<file path="config.mk">
export PLATFORM = asap7
export DESIGN_NAME = load_store_unit_flat
export DESIGN_NICKNAME = d
export VERILOG_FILES = /design/src/rtl/lsu_pkg.sv /design/src/rtl/load_store_unit_if.sv /design/src/rtl/lsu_load_align.sv /design/src/rtl/load_store_unit.sv /design/src/flat_wrapper.sv
export SDC_FILE = /design/constraint.sdc
export NUM_CORES = 1
export LEC_CHECK = 0
export BUFFER_PORTS_ARGS = -buffer_cell BUFx3_ASAP7_75t_R
export CAP_MARGIN = 10
export CORE_ASPECT_RATIO = 0.6
export CORE_MARGIN = 1.5
export CORE_UTILIZATION = 48
export CORNER = BC
export CTS_CLUSTER_DIAMETER = 5
export CTS_CLUSTER_SIZE = 16
export DETAILED_ROUTE_END_ITERATION = 8
export GPL_TIMING_DRIVEN = 0
export MAX_ROUTING_LAYER = M5
export PLACE_DENSITY = 0.89
export SLEW_MARGIN = 40
export SYNTH_ARGS = -nofsm -noshare
export SYNTH_HDL_FRONTEND = slang
export SYNTH_SLANG_ARGS = --single-unit
</file>
<file path="constraint.sdc">
# times in ps, capacitances in fF
create_clock -name clk -period 215 [get_ports clk]
set_clock_uncertainty 5 [all_clocks]
set_input_delay 10.75 -clock clk [delete_from_list [all_inputs] [get_ports clk]]
set_output_delay 10.75 -clock clk [all_outputs]
set_load 5 [all_outputs]
</file>
<file path="src/rtl/lsu_pkg.sv">
// Shared types and helpers for the load/store unit.
// Size codes follow the RISC-V func3 encoding of loads and stores.
package lsu_pkg;

    localparam logic [2:0] SZ_B  = 3'b000;
    localparam logic [2:0] SZ_H  = 3'b001;
    localparam logic [2:0] SZ_W  = 3'b010;
    localparam logic [2:0] SZ_BU = 3'b100;
    localparam logic [2:0] SZ_HU = 3'b101;

    typedef enum logic [1:0] {
        IDLE = 2'd0,
        REQ  = 2'd1,
        RESP = 2'd2,
        DONE = 2'd3
    } state_t;

    function automatic logic [3:0] be_gen(
        input logic [2:0] size,
        input logic [1:0] off
    );
        logic [3:0] be;
        case (size)
            SZ_B, SZ_BU: be = 4'b0001 << off;
            SZ_H, SZ_HU: be = 4'b0011 << off;
            default:     be = 4'b1111;
        endcase
        return be;
    endfunction

    // Illegal sizes are folded into the misaligned class: no access is made
    function automatic logic bad_access(
        input logic [2:0] size,
        input logic [1:0] off
    );
        logic bad;
        case (size)
            SZ_B, SZ_BU: bad = 1'b0;
            SZ_H, SZ_HU: bad = off[0];
            SZ_W:        bad = |off;
            default:     bad = 1'b1;
        endcase
        return bad;
    endfunction

endpackage

</file>
<file path="src/rtl/load_store_unit_if.sv">
// Data-memory request/response bus between the LSU and memory.
// The LSU is the master; memory is the slave.
interface load_store_unit_if #(
    parameter int ADDR_W = 32,
    parameter int DATA_W = 32
);
    logic              req;
    logic              we;
    logic [3:0]        be;
    logic [ADDR_W-1:0] addr;
    logic [DATA_W-1:0] wd;
    logic              ready;
    logic              rvalid;
    logic [DATA_W-1:0] rd;

    modport master (
        output req, we, be, addr, wd,
        input  ready, rvalid, rd
    );

    modport slave (
        input  req, we, be, addr, wd,
        output ready, rvalid, rd
    );
endinterface

</file>
<file path="src/rtl/lsu_load_align.sv">
// Load lane select and sign/zero extension.
// Pure combinational; the offset is assumed already legal for the size.
module lsu_load_align
    import lsu_pkg::*;
(
    input  logic [31:0] word,
    input  logic [1:0]  off,
    input  logic [2:0]  size,
    output logic [31:0] data
);
    logic [31:0] sh;

    assign sh = word >> {off, 3'b000};

    always_comb begin
        data = word;
        case (size)
            SZ_B:    data = {{24{sh[7]}}, sh[7:0]};
            SZ_BU:   data = {24'b0, sh[7:0]};
            SZ_H:    data = {{16{sh[15]}}, sh[15:0]};
            SZ_HU:   data = {16'b0, sh[15:0]};
            default: data = word;
        endcase
    end
endmodule

</file>
<file path="src/rtl/load_store_unit.sv">
// Data-memory access stage: one outstanding access at a time,
// stalls the core until the access finishes.
module load_store_unit
    import lsu_pkg::*;
#(
    parameter int ADDR_W = 32,
    parameter int DATA_W = 32
) (
    input  logic              clk,
    input  logic              rst_n,
    input  logic              core_req_i,
    input  logic              core_we_i,
    input  logic [2:0]        core_size_i,
    input  logic [ADDR_W-1:0] core_addr_i,
    input  logic [DATA_W-1:0] core_wd_i,
    output logic              core_stall_o,
    output logic [DATA_W-1:0] core_rd_o,
    output logic              load_valid_o,
    output logic              misalign_o,
    load_store_unit_if.master mem
);
    state_t            state_q, state_d;
    logic              we_q, we_d;
    logic [2:0]        size_q, size_d;
    logic [1:0]        off_q, off_d;
    logic              req_q, req_d;
    logic [3:0]        be_q, be_d;
    logic [ADDR_W-1:0] addr_q, addr_d;
    logic [DATA_W-1:0] wd_q, wd_d;
    logic [DATA_W-1:0] rd_q, rd_d;
    logic              lv_q, lv_d;
    logic              mis_q, mis_d;
    logic [DATA_W-1:0] wd_sel;
    logic [DATA_W-1:0] aligned;

    lsu_load_align u_align (
        .word (mem.rd),
        .off  (off_q),
        .size (size_q),
        .data (aligned)
    );

    always_comb begin
        wd_sel = core_wd_i;
        unique case (core_size_i[1:0])
            2'b00:   wd_sel = {4{core_wd_i[7:0]}};
            2'b01:   wd_sel = {2{core_wd_i[15:0]}};
            default: wd_sel = core_wd_i;
        endcase
    end

    always_comb begin
        state_d = state_q;
        we_d    = we_q;
        size_d  = size_q;
        off_d   = off_q;
        req_d   = req_q;
        be_d    = be_q;
        addr_d  = addr_q;
        wd_d    = wd_q;
        rd_d    = rd_q;
        lv_d    = 1'b0;
        mis_d   = 1'b0;
        unique case (state_q)
            IDLE: begin
                if (core_req_i) begin
                    if (bad_access(core_size_i, core_addr_i[1:0])) begin
                        mis_d   = 1'b1;
                        state_d = DONE;
                    end else begin
                        we_d    = core_we_i;
                        size_d  = core_size_i;
                        off_d   = core_addr_i[1:0];
                        be_d    = be_gen(core_size_i, core_addr_i[1:0]);
                        addr_d  = {core_addr_i[ADDR_W-1:2], 2'b00};
                        wd_d    = wd_sel;
                        req_d   = 1'b1;
                        state_d = REQ;
                    end
                end
            end
            REQ: begin
                if (mem.ready) begin
                    req_d   = 1'b0;
                    state_d = we_q ? DONE : RESP;
                end
            end
            RESP: begin
                if (mem.rvalid) begin
                    rd_d    = aligned;
                    lv_d    = 1'b1;
                    state_d = DONE;
                end
            end
            DONE: state_d = IDLE;
            default: state_d = IDLE;
        endcase
    end

    always_ff @(posedge clk or negedge rst_n) begin
        if (!rst_n) begin
            state_q <= IDLE;
            we_q    <= 1'b0;
            size_q  <= 3'b0;
            off_q   <= 2'b0;
            req_q   <= 1'b0;
            be_q    <= 4'b0;
            addr_q  <= '0;
            wd_q    <= '0;
            rd_q    <= '0;
            lv_q    <= 1'b0;
            mis_q   <= 1'b0;
        end else begin
            state_q <= state_d;
            we_q    <= we_d;
            size_q  <= size_d;
            off_q   <= off_d;
            req_q   <= req_d;
            be_q    <= be_d;
            addr_q  <= addr_d;
            wd_q    <= wd_d;
            rd_q    <= rd_d;
            lv_q    <= lv_d;
            mis_q   <= mis_d;
        end
    end

    assign core_stall_o = (state_q == IDLE && core_req_i)
                        || state_q == REQ
                        || state_q == RESP;
    assign core_rd_o    = rd_q;
    assign load_valid_o = lv_q;
    assign misalign_o   = mis_q;
    assign mem.req      = req_q;
    assign mem.we       = we_q;
    assign mem.be       = be_q;
    assign mem.addr     = addr_q;
    assign mem.wd       = wd_q;
endmodule
</file>
<file path="src/flat_wrapper.sv">
// flat-port wrapper written by rule: the top's interface ports become plain ports
module load_store_unit_flat import lsu_pkg::*;
#(
    parameter int ADDR_W = 32,
    parameter int DATA_W = 32
)
  (clk, rst_n, core_req_i, core_we_i, core_size_i, core_addr_i, core_wd_i, core_stall_o, core_rd_o, load_valid_o, misalign_o, mem_req, mem_we, mem_be, mem_addr, mem_wd, mem_ready, mem_rvalid, mem_rd);
  load_store_unit_if #(.ADDR_W(ADDR_W), .DATA_W(DATA_W)) mem_i ();
  input  logic clk;
  input  logic rst_n;
  input  logic core_req_i;
  input  logic core_we_i;
  input  logic [2:0] core_size_i;
  input  logic [ADDR_W-1:0] core_addr_i;
  input  logic [DATA_W-1:0] core_wd_i;
  output logic core_stall_o;
  output logic [DATA_W-1:0] core_rd_o;
  output logic load_valid_o;
  output logic misalign_o;
  output wire logic [$bits(mem_i.req)-1:0] mem_req;
  output wire logic [$bits(mem_i.we)-1:0] mem_we;
  output wire logic [$bits(mem_i.be)-1:0] mem_be;
  output wire logic [$bits(mem_i.addr)-1:0] mem_addr;
  output wire logic [$bits(mem_i.wd)-1:0] mem_wd;
  input wire logic [$bits(mem_i.ready)-1:0] mem_ready;
  input wire logic [$bits(mem_i.rvalid)-1:0] mem_rvalid;
  input wire logic [$bits(mem_i.rd)-1:0] mem_rd;
  assign mem_req = mem_i.req;
  assign mem_we = mem_i.we;
  assign mem_be = mem_i.be;
  assign mem_addr = mem_i.addr;
  assign mem_wd = mem_i.wd;
  assign mem_i.ready = mem_ready;
  assign mem_i.rvalid = mem_rvalid;
  assign mem_i.rd = mem_rd;
  load_store_unit #(.ADDR_W(ADDR_W), .DATA_W(DATA_W)) u_core (.clk(clk), .rst_n(rst_n), .core_req_i(core_req_i), .core_we_i(core_we_i), .core_size_i(core_size_i), .core_addr_i(core_addr_i), .core_wd_i(core_wd_i), .core_stall_o(core_stall_o), .core_rd_o(core_rd_o), .load_valid_o(load_valid_o), .misalign_o(misalign_o), .mem(mem_i));
endmodule
</file>
==> impl_metrics.env <==
export IMPL_ys_seq_elements=109
export IMPL_yosys_cell_count_top_type="INVx1"
export IMPL_numPortBuffers=206
export IMPL_report_final_slew_viol_count=0
export IMPL_arrival_ps=246
export IMPL_r2r_start="u_core.size_q[1]$_DFFE_PN0P_"
export IMPL_ff_latch_area_um2=41.32
export IMPL_drtIter0Drc=209
export IMPL_gr_max_usage_layer="M2"
export IMPL_finalPower_mw=4.765
export IMPL_fp_dieW_um=20.58
export IMPL_status="finished, final reports clean"
export IMPL_vias=9064
export IMPL_crit_type="flip-flop to flip-flop"
export IMPL_grt_max_degree=49
export IMPL_fin_crit_ps=212.6
export IMPL_r2r_cells=6
export IMPL_endpoint_kind="flip-flop"
export IMPL_ir_drop_mv=9.533
export IMPL_path_clk_slew_ps=27
export IMPL_regToRegSetupSlack_ps=2
export IMPL_m4_usage=0.05401
export IMPL_grt_total_usage=0.1609
export IMPL_route_detailed_drc=0
export IMPL_gr_total_overflow=0
export IMPL_async_flop_share=1.000
export IMPL_die_area_um2=278.9
export IMPL_clkLatencyLatePin_ps=52
export IMPL_cp_required_ps=248
export IMPL_num_rows=38
export IMPL_finalSetupViolCount=0
export IMPL_period_share=0.9889
export IMPL_final_area_um2=137.0
export IMPL_htreeDepth=3
export IMPL_root_buffer="BUFx4"
export IMPL_multi_input_area_um2=37.31
export IMPL_nets=1385
export IMPL_grt_m3_usage=0.2380
export IMPL_wl_um=2961
export IMPL_wire_per_inst_um=2.176
export IMPL_dp_hpwl_um=1976
export IMPL_synth_area_leaders="DFFASRHQNx1 (46%), OA211x2 (7.2%), AND3x1 (7.0%), INVx1 (6.7%), NAND2x1 (5.6%)"
export IMPL_syn_cell_area_um2=89.06
export IMPL_worstMarginPinSlew_ps=99.91
export IMPL_p_leak_nw=75.40
export IMPL_cts_buffers=9
export IMPL_synth_top_cell_area_share=0.4640
export IMPL_cts_tree="done"
export IMPL_cts_buffer_depth=2
export IMPL_core_um2=180.1
export IMPL_area_growth_pct=53.86
export IMPL_grt_util_m2=0.2746
export IMPL_worstHoldPathCells=6
export IMPL_via_per_inst=6.660
export IMPL_timing_rr_end="u_core.core_rd_o[7]$_DFFE_PN0P_"
export IMPL_yosysTopAreaCell="DFFASRHQNx1"
export IMPL_maxSlewHeadroom=0.6878
export IMPL_grt_pass1_vias=8344
export IMPL_firstDrtPassIters=4
export IMPL_max_cap_violations=0
export IMPL_min_to="u_core.mem.wd[21]$_DFFE_PN0P_"
export IMPL_cp_start_kind="flip-flop"
export IMPL_place_inst=1072
export IMPL_cp_max_fo=10
export IMPL_ys_types=30
export IMPL_hp_class="input port to flip-flop"
export IMPL_placed_cell_area_um2=114.7
export IMPL_finalNonFillerCells=1361
export IMPL_pin_count=210
export IMPL_nFillCells=775
export IMPL_avgSynthCellArea_um2=0.1312
export IMPL_n_antenna_cell=0
export IMPL_min_from="core_wd_i[21]"
export IMPL_hold_viol=0
export IMPL_netlist_top_cells_count="INVx1 (136), DFFASRHQNx1 (109), AND3x1 (71), NAND2x1 (57), AO21x1 (56)"
export IMPL_dominantRegCellSynth="DFFASRHQNx1"
export IMPL_drive_above_1_share=0.5058
export IMPL_power_density_mw_per_mm2=34770
export IMPL_syn_inst=679
export IMPL_clock_fmax_ghz=4.703
export IMPL_whs_ps=1.698
export IMPL_grt_pass1_wl_um=4371
export IMPL_antenna_left=0
export IMPL_clock_sinks=109
export IMPL_synth_seq_area_share=0.4640
export IMPL_gp_congestion=0.6736
export IMPL_initial_core_util=0.4946
export IMPL_die_y_um=13.55
export IMPL_yosys_warnings=1
[cell type report]
| cell class | count | area share |
|---|---|---|
| sequential | 109 | 0.3016 |
| timing repair buffer | 482 | 0.2829 |
| multi-input combinational | 377 | 0.2723 |
| inverter | 139 | 0.04501 |
| tie | 111 | 0.03543 |
| buffer | 51 | 0.03054 |
| tap | 76 | 0.01617 |
| clock buffer | 10 | 0.008406 |
| clock inverter | 6 | 0.007661 |
[kinds of logic after synthesis]
family | after synthesis | share of synthesized area
buffers and inverters | 191 | 0.1166
flip-flops | 109 | 0.4640
AND/OR/NAND/NOR | 199 | 0.1991
AO/OA/AOI/OAI | 178 | 0.2194
other | 2 | 0.0009823
[worst max-delay path: stages (launching register included)]
cell,delay [ps]
DFFASRHQNx1,45
BUFx2,26
INVx1,24
BUFx2,30
BUFx2,29
AO21x1,22
AOI22x1,11
[registers in the layout, indices dropped and copies added (netlist names)]
signal               flops
u_core.state_q           2
u_core.mem.req           1
u_core.mem.wd           32
u_core.misalign_o        1
u_core.size_q            3
u_core.off_q             2
u_core.mem.be            4
u_core.mem.we            1
u_core.core_rd_o        32
u_core.load_valid_o      1
u_core.mem.addr         30
[layer usage]
layer,part of all wire,vias to the layer above,wire (µm)
M1,-,3298,-
M4,0.16,148,485
M6,0,0,0
M5,0.049,0,146
M7,0,-,0
M2,0.33,4701,967
M3,0.46,917,1362
[metrics by stage]
stage	utilization	TNS (ps)	setup WS [ps]
after floorplan	-	0	7.506
after global placement	0.6334	-66.22	-12.98
after detailed placement	0.6371	-86.03	-13.86
after CTS	0.7391	0	0.3059
after global routing	0.7610	-4.580	-1.831
final	0.7610	0	2.391
[worst max-delay path by stage]
stage / start / endpoint / slack (ps)
CTS: u_core.state_q[0]$_DFFE_PN0P_ / u_core.mem.wd[24]$_DFFE_PN0P_ / 0.3
global placement: u_core.off_q[1]$_DFFE_PN0P_ / u_core.core_rd_o[6]$_DFFE_PN0P_ / -13
global route: u_core.size_q[1]$_DFFE_PN0P_ / u_core.core_rd_o[7]$_DFFE_PN0P_ / -2
finish: u_core.size_q[1]$_DFFE_PN0P_ / u_core.core_rd_o[7]$_DFFE_PN0P_ / 2
floorplan: u_core.off_q[0]$_DFFE_PN0P_ / u_core.core_rd_o[1]$_DFFE_PN0P_ / 8
detailed placement: u_core.off_q[1]$_DFFE_PN0P_ / u_core.core_rd_o[6]$_DFFE_PN0P_ / -14
[timing repair]
action | 4_1_cts | 5_1_grt
gates resized for setup | 1 | 7
pin swaps | 0 | 1
hold buffers | 219 | 47
setup endpoints to repair | 24 | 72
setup buffers | 2 | 6
gates cloned | 0 | 0
endpoints found under the hold margin | 215 | 31
[power breakdown]
| group | switching, mW | total, mW | internal, mW |
|---|---|---|---|
| combinational | 1.57 | 2.84 | 1.27 |
| clock | 0.288 | 0.446 | 0.158 |
| sequential | 0.213 | 1.48 | 1.26 |
| total | 2.07 | 4.76 | 2.69 |
[cell usage in the layout (no fill, tap or decap), types with 7 or more instances in the layout]
cell,instances
AO21x1,54
OR3x1,35
TIEHIx1,109
NAND2x1,57
INVx1,136
NOR2x1,18
BUFx3,221
BUFx2,303
AND2x2,9
AOI21x1,33
BUFx4,10
OA21x2,23
AOI221x1,7
OA211x2,55
DFFASRHQNx1,109
AND3x1,71
Power figures use the tool's default switching activity.
